==> src/rtl/id_ex_if.sv <==
// Decode <-> execute boundary bundle for the ID/EX pipeline register.
// Decode drives the i_* side; the stage returns the registered o_* side.
interface id_ex_if #(
  parameter int XLEN   = 32,
  parameter int CTRL_W = 19
);
  logic              i_valid;
  logic [XLEN-1:0]   i_pc;
  logic [XLEN-1:0]   i_rs1_data;
  logic [XLEN-1:0]   i_rs2_data;
  logic [XLEN-1:0]   i_imm;
  logic [4:0]        i_rs1_addr;
  logic [4:0]        i_rs2_addr;
  logic [4:0]        i_rd_addr;
  logic              i_mem_read;
  logic [CTRL_W-1:0] i_ctrl;
  logic              i_flush;
  logic              i_ex_stall;

  logic              o_stall;
  logic              o_valid;
  logic [XLEN-1:0]   o_pc;
  logic [XLEN-1:0]   o_rs1_data;
  logic [XLEN-1:0]   o_rs2_data;
  logic [XLEN-1:0]   o_imm;
  logic [4:0]        o_rs1_addr;
  logic [4:0]        o_rs2_addr;
  logic [4:0]        o_rd_addr;
  logic              o_mem_read;
  logic [CTRL_W-1:0] o_ctrl;

  modport master (
    output i_valid, i_pc, i_rs1_data, i_rs2_data, i_imm,
    output i_rs1_addr, i_rs2_addr, i_rd_addr,
    output i_mem_read, i_ctrl, i_flush, i_ex_stall,
    input  o_stall, o_valid, o_pc, o_rs1_data, o_rs2_data,
    input  o_imm, o_rs1_addr, o_rs2_addr, o_rd_addr,
    input  o_mem_read, o_ctrl
  );

  modport slave (
    input  i_valid, i_pc, i_rs1_data, i_rs2_data, i_imm,
    input  i_rs1_addr, i_rs2_addr, i_rd_addr,
    input  i_mem_read, i_ctrl, i_flush, i_ex_stall,
    output o_stall, o_valid, o_pc, o_rs1_data, o_rs2_data,
    output o_imm, o_rs1_addr, o_rs2_addr, o_rd_addr,
    output o_mem_read, o_ctrl
  );
endinterface

==> src/rtl/id_ex_stage.sv <==
// ID/EX pipeline register with load-use bubble, flush and
// execute back-pressure hold.
module id_ex_stage #(
  parameter int XLEN   = 32,
  parameter int CTRL_W = 19
) (
  input logic   i_clk,
  input logic   i_rst,
  id_ex_if.slave bus
);
  logic              valid_q, valid_d;
  logic              mem_read_q, mem_read_d;
  logic [CTRL_W-1:0] ctrl_q, ctrl_d;
  logic [XLEN-1:0]   pc_q, pc_d;
  logic [XLEN-1:0]   rs1_data_q, rs1_data_d;
  logic [XLEN-1:0]   rs2_data_q, rs2_data_d;
  logic [XLEN-1:0]   imm_q, imm_d;
  logic [4:0]        rs1_addr_q, rs1_addr_d;
  logic [4:0]        rs2_addr_q, rs2_addr_d;
  logic [4:0]        rd_addr_q, rd_addr_d;
  logic              hazard;
  logic              rd_hit;

  // Load in EX whose rd feeds the instruction sitting in decode.
  always_comb begin
    rd_hit = (rd_addr_q == bus.i_rs1_addr) |
             (rd_addr_q == bus.i_rs2_addr);
    hazard = valid_q & mem_read_q & (rd_addr_q != 5'd0) &
             bus.i_valid & rd_hit;
  end

  assign bus.o_stall = (hazard | bus.i_ex_stall) &
                       ~bus.i_flush & ~i_rst;

  always_comb begin
    valid_d    = valid_q;
    mem_read_d = mem_read_q;
    ctrl_d     = ctrl_q;
    pc_d       = pc_q;
    rs1_data_d = rs1_data_q;
    rs2_data_d = rs2_data_q;
    imm_d      = imm_q;
    rs1_addr_d = rs1_addr_q;
    rs2_addr_d = rs2_addr_q;
    rd_addr_d  = rd_addr_q;
    priority case (1'b1)
      bus.i_flush: begin
        valid_d    = 1'b0;
        mem_read_d = 1'b0;
        ctrl_d     = '0;
      end
      bus.i_ex_stall: begin
      end
      hazard: begin
        valid_d    = 1'b0;
        mem_read_d = 1'b0;
        ctrl_d     = '0;
      end
      default: begin
        valid_d    = bus.i_valid;
        mem_read_d = bus.i_valid & bus.i_mem_read;
        ctrl_d     = bus.i_valid ? bus.i_ctrl : '0;
        pc_d       = bus.i_pc;
        rs1_data_d = bus.i_rs1_data;
        rs2_data_d = bus.i_rs2_data;
        imm_d      = bus.i_imm;
        rs1_addr_d = bus.i_rs1_addr;
        rs2_addr_d = bus.i_rs2_addr;
        rd_addr_d  = bus.i_rd_addr;
      end
    endcase
  end

  always_ff @(posedge i_clk or posedge i_rst) begin
    if (i_rst) begin
      valid_q    <= 1'b0;
      mem_read_q <= 1'b0;
      ctrl_q     <= '0;
      pc_q       <= '0;
      rs1_data_q <= '0;
      rs2_data_q <= '0;
      imm_q      <= '0;
      rs1_addr_q <= '0;
      rs2_addr_q <= '0;
      rd_addr_q  <= '0;
    end else begin
      valid_q    <= valid_d;
      mem_read_q <= mem_read_d;
      ctrl_q     <= ctrl_d;
      pc_q       <= pc_d;
      rs1_data_q <= rs1_data_d;
      rs2_data_q <= rs2_data_d;
      imm_q      <= imm_d;
      rs1_addr_q <= rs1_addr_d;
      rs2_addr_q <= rs2_addr_d;
      rd_addr_q  <= rd_addr_d;
    end
  end

  assign bus.o_valid    = valid_q;
  assign bus.o_mem_read = mem_read_q;
  assign bus.o_ctrl     = ctrl_q;
  assign bus.o_pc       = pc_q;
  assign bus.o_rs1_data = rs1_data_q;
  assign bus.o_rs2_data = rs2_data_q;
  assign bus.o_imm      = imm_q;
  assign bus.o_rs1_addr = rs1_addr_q;
  assign bus.o_rs2_addr = rs2_addr_q;
  assign bus.o_rd_addr  = rd_addr_q;
endmodule

==> src/flat_wrapper.sv <==
// flat-port wrapper written by rule: the top's interface ports become plain ports
module id_ex_stage_flat 
#(
  parameter int XLEN   = 32,
  parameter int CTRL_W = 19
)
  (i_clk, i_rst, bus_i_valid, bus_i_pc, bus_i_rs1_data, bus_i_rs2_data, bus_i_imm, bus_i_rs1_addr, bus_i_rs2_addr, bus_i_rd_addr, bus_i_mem_read, bus_i_ctrl, bus_i_flush, bus_i_ex_stall, bus_o_stall, bus_o_valid, bus_o_pc, bus_o_rs1_data, bus_o_rs2_data, bus_o_imm, bus_o_rs1_addr, bus_o_rs2_addr, bus_o_rd_addr, bus_o_mem_read, bus_o_ctrl);
  id_ex_if #(.XLEN(XLEN), .CTRL_W(CTRL_W)) bus_i ();
  input logic i_clk;
  input logic i_rst;
  input wire logic [$bits(bus_i.i_valid)-1:0] bus_i_valid;
  input wire logic [$bits(bus_i.i_pc)-1:0] bus_i_pc;
  input wire logic [$bits(bus_i.i_rs1_data)-1:0] bus_i_rs1_data;
  input wire logic [$bits(bus_i.i_rs2_data)-1:0] bus_i_rs2_data;
  input wire logic [$bits(bus_i.i_imm)-1:0] bus_i_imm;
  input wire logic [$bits(bus_i.i_rs1_addr)-1:0] bus_i_rs1_addr;
  input wire logic [$bits(bus_i.i_rs2_addr)-1:0] bus_i_rs2_addr;
  input wire logic [$bits(bus_i.i_rd_addr)-1:0] bus_i_rd_addr;
  input wire logic [$bits(bus_i.i_mem_read)-1:0] bus_i_mem_read;
  input wire logic [$bits(bus_i.i_ctrl)-1:0] bus_i_ctrl;
  input wire logic [$bits(bus_i.i_flush)-1:0] bus_i_flush;
  input wire logic [$bits(bus_i.i_ex_stall)-1:0] bus_i_ex_stall;
  output wire logic [$bits(bus_i.o_stall)-1:0] bus_o_stall;
  output wire logic [$bits(bus_i.o_valid)-1:0] bus_o_valid;
  output wire logic [$bits(bus_i.o_pc)-1:0] bus_o_pc;
  output wire logic [$bits(bus_i.o_rs1_data)-1:0] bus_o_rs1_data;
  output wire logic [$bits(bus_i.o_rs2_data)-1:0] bus_o_rs2_data;
  output wire logic [$bits(bus_i.o_imm)-1:0] bus_o_imm;
  output wire logic [$bits(bus_i.o_rs1_addr)-1:0] bus_o_rs1_addr;
  output wire logic [$bits(bus_i.o_rs2_addr)-1:0] bus_o_rs2_addr;
  output wire logic [$bits(bus_i.o_rd_addr)-1:0] bus_o_rd_addr;
  output wire logic [$bits(bus_i.o_mem_read)-1:0] bus_o_mem_read;
  output wire logic [$bits(bus_i.o_ctrl)-1:0] bus_o_ctrl;
  assign bus_i.i_valid = bus_i_valid;
  assign bus_i.i_pc = bus_i_pc;
  assign bus_i.i_rs1_data = bus_i_rs1_data;
  assign bus_i.i_rs2_data = bus_i_rs2_data;
  assign bus_i.i_imm = bus_i_imm;
  assign bus_i.i_rs1_addr = bus_i_rs1_addr;
  assign bus_i.i_rs2_addr = bus_i_rs2_addr;
  assign bus_i.i_rd_addr = bus_i_rd_addr;
  assign bus_i.i_mem_read = bus_i_mem_read;
  assign bus_i.i_ctrl = bus_i_ctrl;
  assign bus_i.i_flush = bus_i_flush;
  assign bus_i.i_ex_stall = bus_i_ex_stall;
  assign bus_o_stall = bus_i.o_stall;
  assign bus_o_valid = bus_i.o_valid;
  assign bus_o_pc = bus_i.o_pc;
  assign bus_o_rs1_data = bus_i.o_rs1_data;
  assign bus_o_rs2_data = bus_i.o_rs2_data;
  assign bus_o_imm = bus_i.o_imm;
  assign bus_o_rs1_addr = bus_i.o_rs1_addr;
  assign bus_o_rs2_addr = bus_i.o_rs2_addr;
  assign bus_o_rd_addr = bus_i.o_rd_addr;
  assign bus_o_mem_read = bus_i.o_mem_read;
  assign bus_o_ctrl = bus_i.o_ctrl;
  id_ex_stage #(.XLEN(XLEN), .CTRL_W(CTRL_W)) u_core (.i_clk(i_clk), .i_rst(i_rst), .bus(bus_i));
endmodule
==> config.mk <==
export PLATFORM = asap7
export DESIGN_NAME = id_ex_stage_flat
export DESIGN_NICKNAME = d
export VERILOG_FILES = /design/src/rtl/id_ex_if.sv /design/src/rtl/id_ex_stage.sv /design/src/flat_wrapper.sv
export SDC_FILE = /design/constraint.sdc
export NUM_CORES = 1
export LEC_CHECK = 0
export ABC_AREA = 1
export BUFFER_PORTS_ARGS = -buffer_cell BUFx2_ASAP7_75t_R
export CORE_ASPECT_RATIO = 0.75
export CORE_MARGIN = 2
export CORE_UTILIZATION = 40
export CORNER = TC
export CTS_CLUSTER_DIAMETER = 10
export CTS_CLUSTER_SIZE = 8
export DETAILED_ROUTE_END_ITERATION = 12
export MAX_ROUTING_LAYER = M5
export PLACE_DENSITY = 0.64
export SYNTH_ARGS = -nofsm -noshare
export SYNTH_HDL_FRONTEND = slang
export SYNTH_SLANG_ARGS = --single-unit
export TNS_END_PERCENT = 100
==> constraint.sdc <==
# times in ps, capacitances in fF
create_clock -name i_clk -period 1060 [get_ports i_clk]
set_input_delay 0 -clock i_clk [delete_from_list [all_inputs] [get_ports i_clk]]
set_output_delay 0 -clock i_clk [all_outputs]
set_load 10 [all_outputs]
==> impl_metrics.toml, run 1 <==
[die]
ios = 333
core-area_um2 = 334
die_area_um2 = 509
die_x_um = 25.4
num_rows = 58
dieHeight_um = 20.0
start_util = 0.411

[worst_setup_path]
cp_slowest_cell = "BUFx3"
cp.buffers_inverters = 2
slowest_delay_ps = 117
start_kind = "flop"
path_cells = "XNOR2x1, NOR2x1, NAND2x1, NOR2x1, OAI21x1, NAND2x2, BUFx3, AND3x1, BUFx2"
path_max_fanout = 54
crit_type = "flop to primary output"
path_delay_family = "simple AND/OR/NAND/NOR gates"
worst_ep_arrival_time_ps = 590
cp-end-kind = "primary output"
cp_common_cell = "NOR2x1"
critPathRequiredTime_ps = 1060

[pwr]
ir_drop_mv = 2.43
leakage_nw = 160
power_density_mw_per_mm2 = 2950

[clocking]
clk_path_buf_depth = 2
cts_setup_buffers = 0
cts_made_buffers = 17
path_clk_slew_ps = 14
cts_tree = "built"
cts-root-buf = "BUFx8"
cts_sinks = 164
clock_latency_ps = 79
cts-resized-gates = 0
htreeDepth = 4
postCtsHoldBufs = 303

[place]
port-buffer-count = 332
placed_area_um2 = 167
dp_hpwl_um = 2630
place.gp.congestion = 0.584

[global_routing]
grt_pass1_wl_um = 5830
grt_overflow = 0
grt_pass1_vias = 10300
grt_max_degree = 103
grt_usage = 0.118

[route]
viasPerCell = 5.98
wl_um = 4230
drc = 0
routedWlPerCell_um = 1.95
ant_nets = 0
via_count = 13000
dr.pass1.iters = 3
first_iter_violations = 221

[sta]
slew_headroom = -0.197
whs_ps = -0.105
finalHoldViolations = 1
rsz0062_at_grt = "no"
setup_viol_count_final = 0
layout_min_cycle_time_ps = 590
max_freq_mhz = 1700
finalSetupTns_ps = 0
max_slew.worst_pin.slew_ps = 383
min_period_over_period = 0.556
slew_viol_final = 127
skew_ps = 6.26

[run_status]
violations = "negative hold slack, max-slew violations"
status = "finished with violations"

[layout]
final_cell_mix = "BUFx2 (987), INVx1 (188), OAI21x1 (164), DFFASRHQNx1 (164), TIEHIx1 (164)"
drive_above_1_share = 0.506
syn_to_final_growth_pct = 61.8
layout.nets = 2205
seq_area_um2 = 62.2
fillers = 1655
n_antenna_cell = 0
multi_input_area_um2 = 60.5
stdcell_area_um2 = 222
final_common_cell = "BUFx2"

[yosys]
yosys-top-cells-area = "DFFASRHQNx1 (45%), NAND3x1 (17%), OAI21x1 (14%), NAND2x1 (9.4%), INVx1 (6.1%)"
ys_warn_count = 1
avgSynthCellArea_um2 = 0.148
ys_ff_latch = 164
syn_inst = 927
synth.top_cell.area_share = 0.453
syn-cell-area_um2 = 137
synth-seq-area-share = 0.453
synth.largest_area_cell = "DFFASRHQNx1"
yosys.cell_types.count = 21

[run]
drv_cap = 0

[worst_hold_path]
hp-class = "input port to flop"
area by class of cell:
cell class | instances | area share
inverters | 190 | 0.0378
well taps | 116 | 0.0152
clock buffers | 23 | 0.0284
clock inverters | 9 | 0.00367
repair buffers | 997 | 0.330
flip-flops and latches | 164 | 0.280
multi-input cells | 503 | 0.272
tie cells | 164 | 0.0323
worst reg2reg max path, stage by stage, from the launching register on:
cell         delay (ps)
DFFASRHQNx1          85
XNOR2x1              35
NOR2x1               20
NAND2x1              13
NOR2x1               12
OAI21x1              14
NAND2x2              85
BUFx3               122
OAI21x1              76
NAND2x1              23
BUFx2                22
metrics by stage:
| stage | worst slack, ps | hold slack (ps) | power [mW] | utilization | std cells |
|---|---|---|---|---|---|
| CTS | 479 | -58.6 | 0.628 | 0.588 | 1814 |
| detailed placement | 568 | 22.6 | 0.392 | 0.501 | 1479 |
| floorplan | 443 | 4.22 | 0.346 | - | 1090 |
| global placement | 568 | 21.9 | 0.391 | 0.500 | 1477 |
| global route | 456 | 1.44 | 0.672 | 0.665 | 2166 |
| finish | 470 | -0.105 | 0.655 | 0.665 | 2166 |
final timing paths:
path                                         start  slack [ps]  depth (start not counted)                   endpoint
max                        u_core.bus.o_rd_addr[4]         470                          9                bus_o_stall
min                                    bus_i_flush        -0.1                          4       u_core.bus.o_imm[20]
max reg2reg                u_core.bus.o_rd_addr[4]         533                         10   u_core.bus.o_rs2_data[1]
min reg2reg                     u_core.bus.o_valid          75                          2         u_core.bus.o_valid
max in group asynchronous                    i_rst         974                          5  u_core.bus.o_rs1_data[24]
min in group asynchronous                    i_rst          14                          5    u_core.bus.o_rd_addr[1]
sequential cells by signal, indices dropped and copies added, names as in the netlist:
register               flops
u_core.bus.o_pc           32
u_core.bus.o_valid         1
u_core.bus.o_mem_read      1
u_core.bus.o_rs1_addr      5
u_core.bus.o_rs2_addr      5
u_core.bus.o_rs2_data     32
u_core.bus.o_rs1_data     32
u_core.bus.o_imm          32
u_core.bus.o_rd_addr       5
u_core.bus.o_ctrl         19
cell usage after synthesis (all sizes together):
| library cell | number |
|---|---|
| NOR2 | 7 |
| NAND3 | 146 |
| DFFASRHQN | 164 |
| AND3 | 1 |
| INV | 190 |
| TIEHI | 1 |
| XNOR2 | 8 |
| BUF | 69 |
| OAI21 | 164 |
| XOR2 | 4 |
| NAND2 | 148 |
| AND4 | 1 |
| AOI21 | 2 |
| OR3 | 22 |
kinds of logic (layout without fill, tap and decap cells):
logic type             count (synthesis)  after routing  synth area share
AND/OR/NAND/NOR                      325            325             0.285
other                                  1            164          0.000319
XOR/XNOR                              12             12            0.0148
flip-flops                           164            164             0.453
buffers and inverters                259           1219             0.106
AO/OA/AOI/OAI                        166            166             0.141
power by group:
part           switching, mW  internal, mW  total (mW)
logic                  0.175        0.0924       0.267
clock network         0.0847         0.129       0.214
registers            0.00770         0.167       0.174
total                  0.267         0.388       0.655
metal layers:
metal  routed length, um  vias up  GRT usage
M3                  2130      888      0.177
M4                   448      243     0.0355
M1                     -     4913          -
M5                   268        0     0.0437
M7                     0        -          -
M6                     0        0          -
M2                  1380     6913      0.189
No activity file was read; power rests on OpenSTA's default activity.
==> run 2, diff against run 1 <==
Clock period 1060 ps to 590 ps, I/O delays scaled along.
==> run 2 against run 1 <==
The run ends with max-slew violations unresolved; flip-flop and latch count unchanged; cell area increased by 0.38%; non-clock buffer count grew 5; clock skew is 0.76 ps higher; setup slack got worse by 330 ps; core utilization increased by 0.25 points; total power rose by 81%; count of clock-buffer cells in the layout up 4; global-route usage grew 0.33 points; first-iteration DRC count shrank 15%; clock power increased by 84%; worst hold slack better by 3.0 ps; critical path type is now flop to flop; largest cell class unchanged; highest routed layer unchanged.
==> impl_metrics.toml, run 2 (synthesis gave the netlist of run 1 again) <==
[run_status]
status = "finished with violations"
violations = "max-slew violations"

[worst_hold_path]
hp-class = "input port to flop"
min_from = "bus_i_rs2_addr[1]"

[sta]
min_period_over_period = 0.755
finalSetupTns_ps = 0
slew_viol_final = 69
layout_min_cycle_time_ps = 445
slew_headroom = -0.260
rsz0062_at_grt = "no"
skew_ps = 7.02
max_slew.worst_pin.slew_ps = 403
finalHoldViolations = 0
setup_viol_count_final = 0
max_freq_mhz = 2250

[global_routing]
grt_pass1_wl_um = 5990
grt_pass1_vias = 10700
grt_overflow = 0
grt_usage = 0.121
grt_max_degree = 103

[pwr]
leakage_nw = 161
ir_drop_mv = 3.02
power_density_mw_per_mm2 = 5320

[layout]
layout.nets = 2210
n_antenna_cell = 0
syn_to_final_growth_pct = 62.4
fin_cells = 2170
drive_above_1_share = 0.507
final_cell_mix = "BUFx2 (987), INVx1 (188), OAI21x1 (164), DFFASRHQNx1 (164), TIEHIx1 (164)"
fillers = 1600
final_common_cell = "BUFx2"

[clocking]
htreeDepth = 4
path_clk_slew_ps = 14
cts_tree = "built"
cts_sinks = 164
cts_made_buffers = 17
clock_latency_ps = 79
clk_path_buf_depth = 2
cts-root-buf = "BUFx8"
cts-resized-gates = 0
cts_setup_buffers = 0
postCtsHoldBufs = 307

[worst_setup_path]
critPathLaunch = "u_core.bus.o_rd_addr[4]"
cp-end-kind = "flop"
start_kind = "flop"
critPathRequiredTime_ps = 648
worst_ep_arrival_time_ps = 504
worstReg2RegStart = "u_core.bus.o_rd_addr[4]"
crit_type = "flop to flop"
path_max_fanout = 29

[route]
viasPerCell = 5.94
routedWlPerCell_um = 2.00
wl_m3_um = 2210
dr.pass1.iters = 4
wl_um = 4340
via_count = 12900
top_layer_used = "M5"
drt-m2-wl_um = 1370
drc = 0
first_iter_violations = 187
wl_m4_um = 441
ant_nets = 0

[place]
dp_hpwl_um = 2720
place.gp.congestion = 0.620
port-buffer-count = 332
dp.cells = 1484

[die]
dieHeight_um = 20.0
die_x_um = 25.4
start_util = 0.411
ios = 333
num_rows = 58
core-area_um2 = 334
die_area_um2 = 509

[run]
drv_cap = 0
==> run 2: worst max-delay path: stages (launching register included) <==
cell,delay [ps]
DFFASRHQNx1,85
XNOR2x1,34
NOR2x1,21
NAND2x1,13
NOR2x1,13
OAI21x1,14
NAND2x2,68
BUFx3,71
OAI21x1,26
NAND2x1,25
BUFx2,22
==> run 2: path summary, 6_finish.rpt <==
check | cells past startpoint | end | slack (ps)
max in group asynchronous | 6 | u_core.bus.o_ctrl[7] | 496
min in group asynchronous | 6 | u_core.bus.o_rs1_data[1] | 19
worst max-delay path | 10 | u_core.bus.o_imm[9] | 145
worst min register to register | 3 | u_core.bus.o_rs2_addr[1] | 67
worst max register to register | 10 | u_core.bus.o_imm[9] | 145
worst min-delay path | 6 | u_core.bus.o_rs2_addr[1] | 3
==> run 2: per-stage QoR <==
stage	total power, mW	worst slack, ps	utilization	hold slack [ps]	area (um2)
floorplan	0.620	245	-	4.22	144
global route	1.22	138	0.668	0.642	223
finish	1.19	145	0.668	2.88	223
global placement	0.704	187	0.503	22.0	168
detailed placement	0.705	179	0.503	22.3	168
CTS	1.14	166	0.592	-58.0	198
==> run 2: metal layers <==
metal / up-vias / global-route usage
M1: 4922 / -
M5: 0 / 0.0479
M4: 252 / 0.0405
M2: 6874 / 0.183
M7: - / -
M3: 845 / 0.185
M6: 0 / -
==> run 2: layout make-up <==
class	count	area [um2]	share of cell area
clock buffer	27	7.04	0.0316
clock inverter	4	0.379	0.00170
inverter	190	8.40	0.0376
multi-input combinational	503	60.5	0.271
sequential	164	62.2	0.279
tap	116	3.38	0.0152
tie	164	7.17	0.0322
timing repair buffer	1002	74.0	0.332
==> run 2: where the power goes <==
part	switching [mW]	internal (mW)	total [mW]	leakage, nW
combinational	0.315	0.165	0.480	123
sequential	0.0139	0.299	0.313	27.4
clock	0.143	0.251	0.394	11.3
total	0.472	0.716	1.19	161
==> run 3, diff against run 2 <==
Settings changed: PLACE_DENSITY 0.64 to 0.66.
Clock period 590 ps to 400 ps, I/O delays scaled along.
==> run 3 against run 2 <==
The flow finishes with violations (negative setup slack); worst hold slack worse by 2.7 ps; first-iteration DRC count decreased by 8.6%; via count grew 0.97%; setup slack worse by 150 ps; clock skew fell by 0.91 ps; total power is 46% higher; cell area increased by 0.67%; register-to-register slack lost 130 ps; die area stayed put; largest cell class unchanged; highest routed layer unchanged.
==> impl_metrics.toml, run 3 (synthesis gave the netlist of run 1 again) <==
[sta]
skew_ps = 6.12
min_period_over_period = 1.02
setup_ws_ps = -6.20
layout_min_cycle_time_ps = 406
finalHoldViolations = 0
slew_viol_final = 0
max_freq_mhz = 2460
slew_headroom = 0.243
max_slew.worst_pin.slew_ps = 242
setup_viol_count_final = 1

[clocking]
cts_sinks = 164
cts_made_buffers = 17
clock_latency_ps = 79
cts-root-buf = "BUFx8"
cts_tree = "built"
clk_path_buf_depth = 2
htreeDepth = 4
path_clk_slew_ps = 14

[worst_setup_path]
start_kind = "flop"
path_max_fanout = 40
cp-end-kind = "primary output"
worst_ep_arrival_time_ps = 406
critPathRequiredTime_ps = 400
critPathLaunch = "u_core.bus.o_rd_addr[1]"
crit_type = "flop to primary output"
worstReg2RegStart = "u_core.bus.o_rd_addr[0]"

[layout]
n_antenna_cell = 0
final_cell_mix = "BUFx2 (989), INVx1 (188), OAI21x1 (164), DFFASRHQNx1 (164), TIEHIx1 (164)"
fin_util = 0.672
syn_to_final_growth_pct = 63.5
fin_cells = 2185
drive_above_1_share = 0.510
fillers = 1553
final_common_cell = "BUFx2"
layout.nets = 2224

[pwr]
p_int_mw = 1.03
leakage_nw = 164
swShare = 0.407
switchingPower_mw = 0.707
comb_power_share = 0.412
pwr-share-clk = 0.323
ir_drop_mv = 5.87
power_density_mw_per_mm2 = 7730
power_mw = 1.74
seqPwrFrac = 0.266

[place]
place.gp.congestion = 0.598
port-buffer-count = 332
dp.cells = 1493
dp_hpwl_um = 2750
dp_slack_ps = 67.4

[global_routing]
grt_pass1_vias = 10800
grt_overflow = 0
grt_pass1_wl_um = 5970
grt_max_degree = 65
grt_usage = 0.121

[die]
start_util = 0.411
die_area_um2 = 509
core-area_um2 = 334
dieHeight_um = 20.0
num_rows = 58
ios = 333
die_x_um = 25.4

[route]
drc = 0
routedWlPerCell_um = 1.97
wl_um = 4300
first_iter_violations = 171
dr.pass1.iters = 4
ant_nets = 0
via_count = 13000
viasPerCell = 5.96

[run]
drv_cap = 0

[run_status]
status = "finished with violations"
violations = "negative setup slack"

[worst_hold_path]
hp-class = "input port to flop"
min_from = "bus_i_rs2_addr[1]"
-- run 3: worst max-delay path, cell delays in order, from the launching register on --
cell         delay, ps
DFFASRHQNx1         77
XNOR2x1             32
NOR2x1              23
NAND2x1             14
NOR2x1              13
OAI21x1             15
NAND2x2             22
BUFx16f             30
AND3x1              40
BUFx3               32
-- run 3: path summary, 6_finish.rpt --
| kind | slack (ps) | endpoint | cells after the start |
|---|---|---|---|
| setup / recovery | -6 | bus_o_stall | 9 |
| hold / removal | 0.2 | u_core.bus.o_rs2_addr[1] | 6 |
| setup reg to reg | 15 | u_core.bus.o_pc[26] | 11 |
| hold reg to reg | 67 | u_core.bus.o_rs1_addr[0] | 3 |
| max in group asynchronous | 275 | u_core.bus.o_imm[8] | 7 |
| min in group asynchronous | 18 | u_core.bus.o_rs2_data[3] | 7 |
-- run 3: final cells by class --
cell class	count	area, um2	share of cell area
multi-input combinational	503	60.5	0.270
sequential	164	62.2	0.277
clock buffer	23	6.27	0.0279
clock inverter	9	0.802	0.00357
tie	164	7.17	0.0319
tap	116	3.38	0.0151
timing repair buffer	1016	75.8	0.338
inverter	190	8.40	0.0374
-- run 3: metal layers --
layer	up-vias	part of all wire	track usage	wire (um)
M1	4951	-	-	-
M2	6934	0.31	0.183	1330
M3	877	0.52	0.187	2250
M4	256	0.10	0.0367	443
M5	0	0.065	0.0489	278
M6	0	0	-	0
M7	-	0	-	0
-- run 3: what timing repair did --
item,4_1_cts,5_1_grt
setup endpoints to repair,1,1
gates resized for setup,2,3
hold buffers,309,348
endpoints found under the hold margin,238,112
setup buffers,3,0
-- run 3: per-stage QoR --
stage / hold WS [ps] / cell area, um2 / setup TNS, ps
finish: 0.156 / 225 / -6.20
global route: -1.07 / 225 / -16.3
CTS: -58.2 / 199 / 0
detailed placement: 8.88 / 169 / 0
global placement: 9.40 / 169 / 0
floorplan: 4.22 / 144 / 0
-- run 3: power by group through the flow --
stage          sequential, mW  clock (mW)  combinational [mW]
5_1_grt                 0.463       0.582               0.740
3_5_place_dp            0.469           0               0.574
4_1_cts                 0.461       0.565               0.637
3_3_place_gp            0.468           0               0.572
2_1_floorplan           0.467           0               0.448
6_report                0.461       0.560               0.715
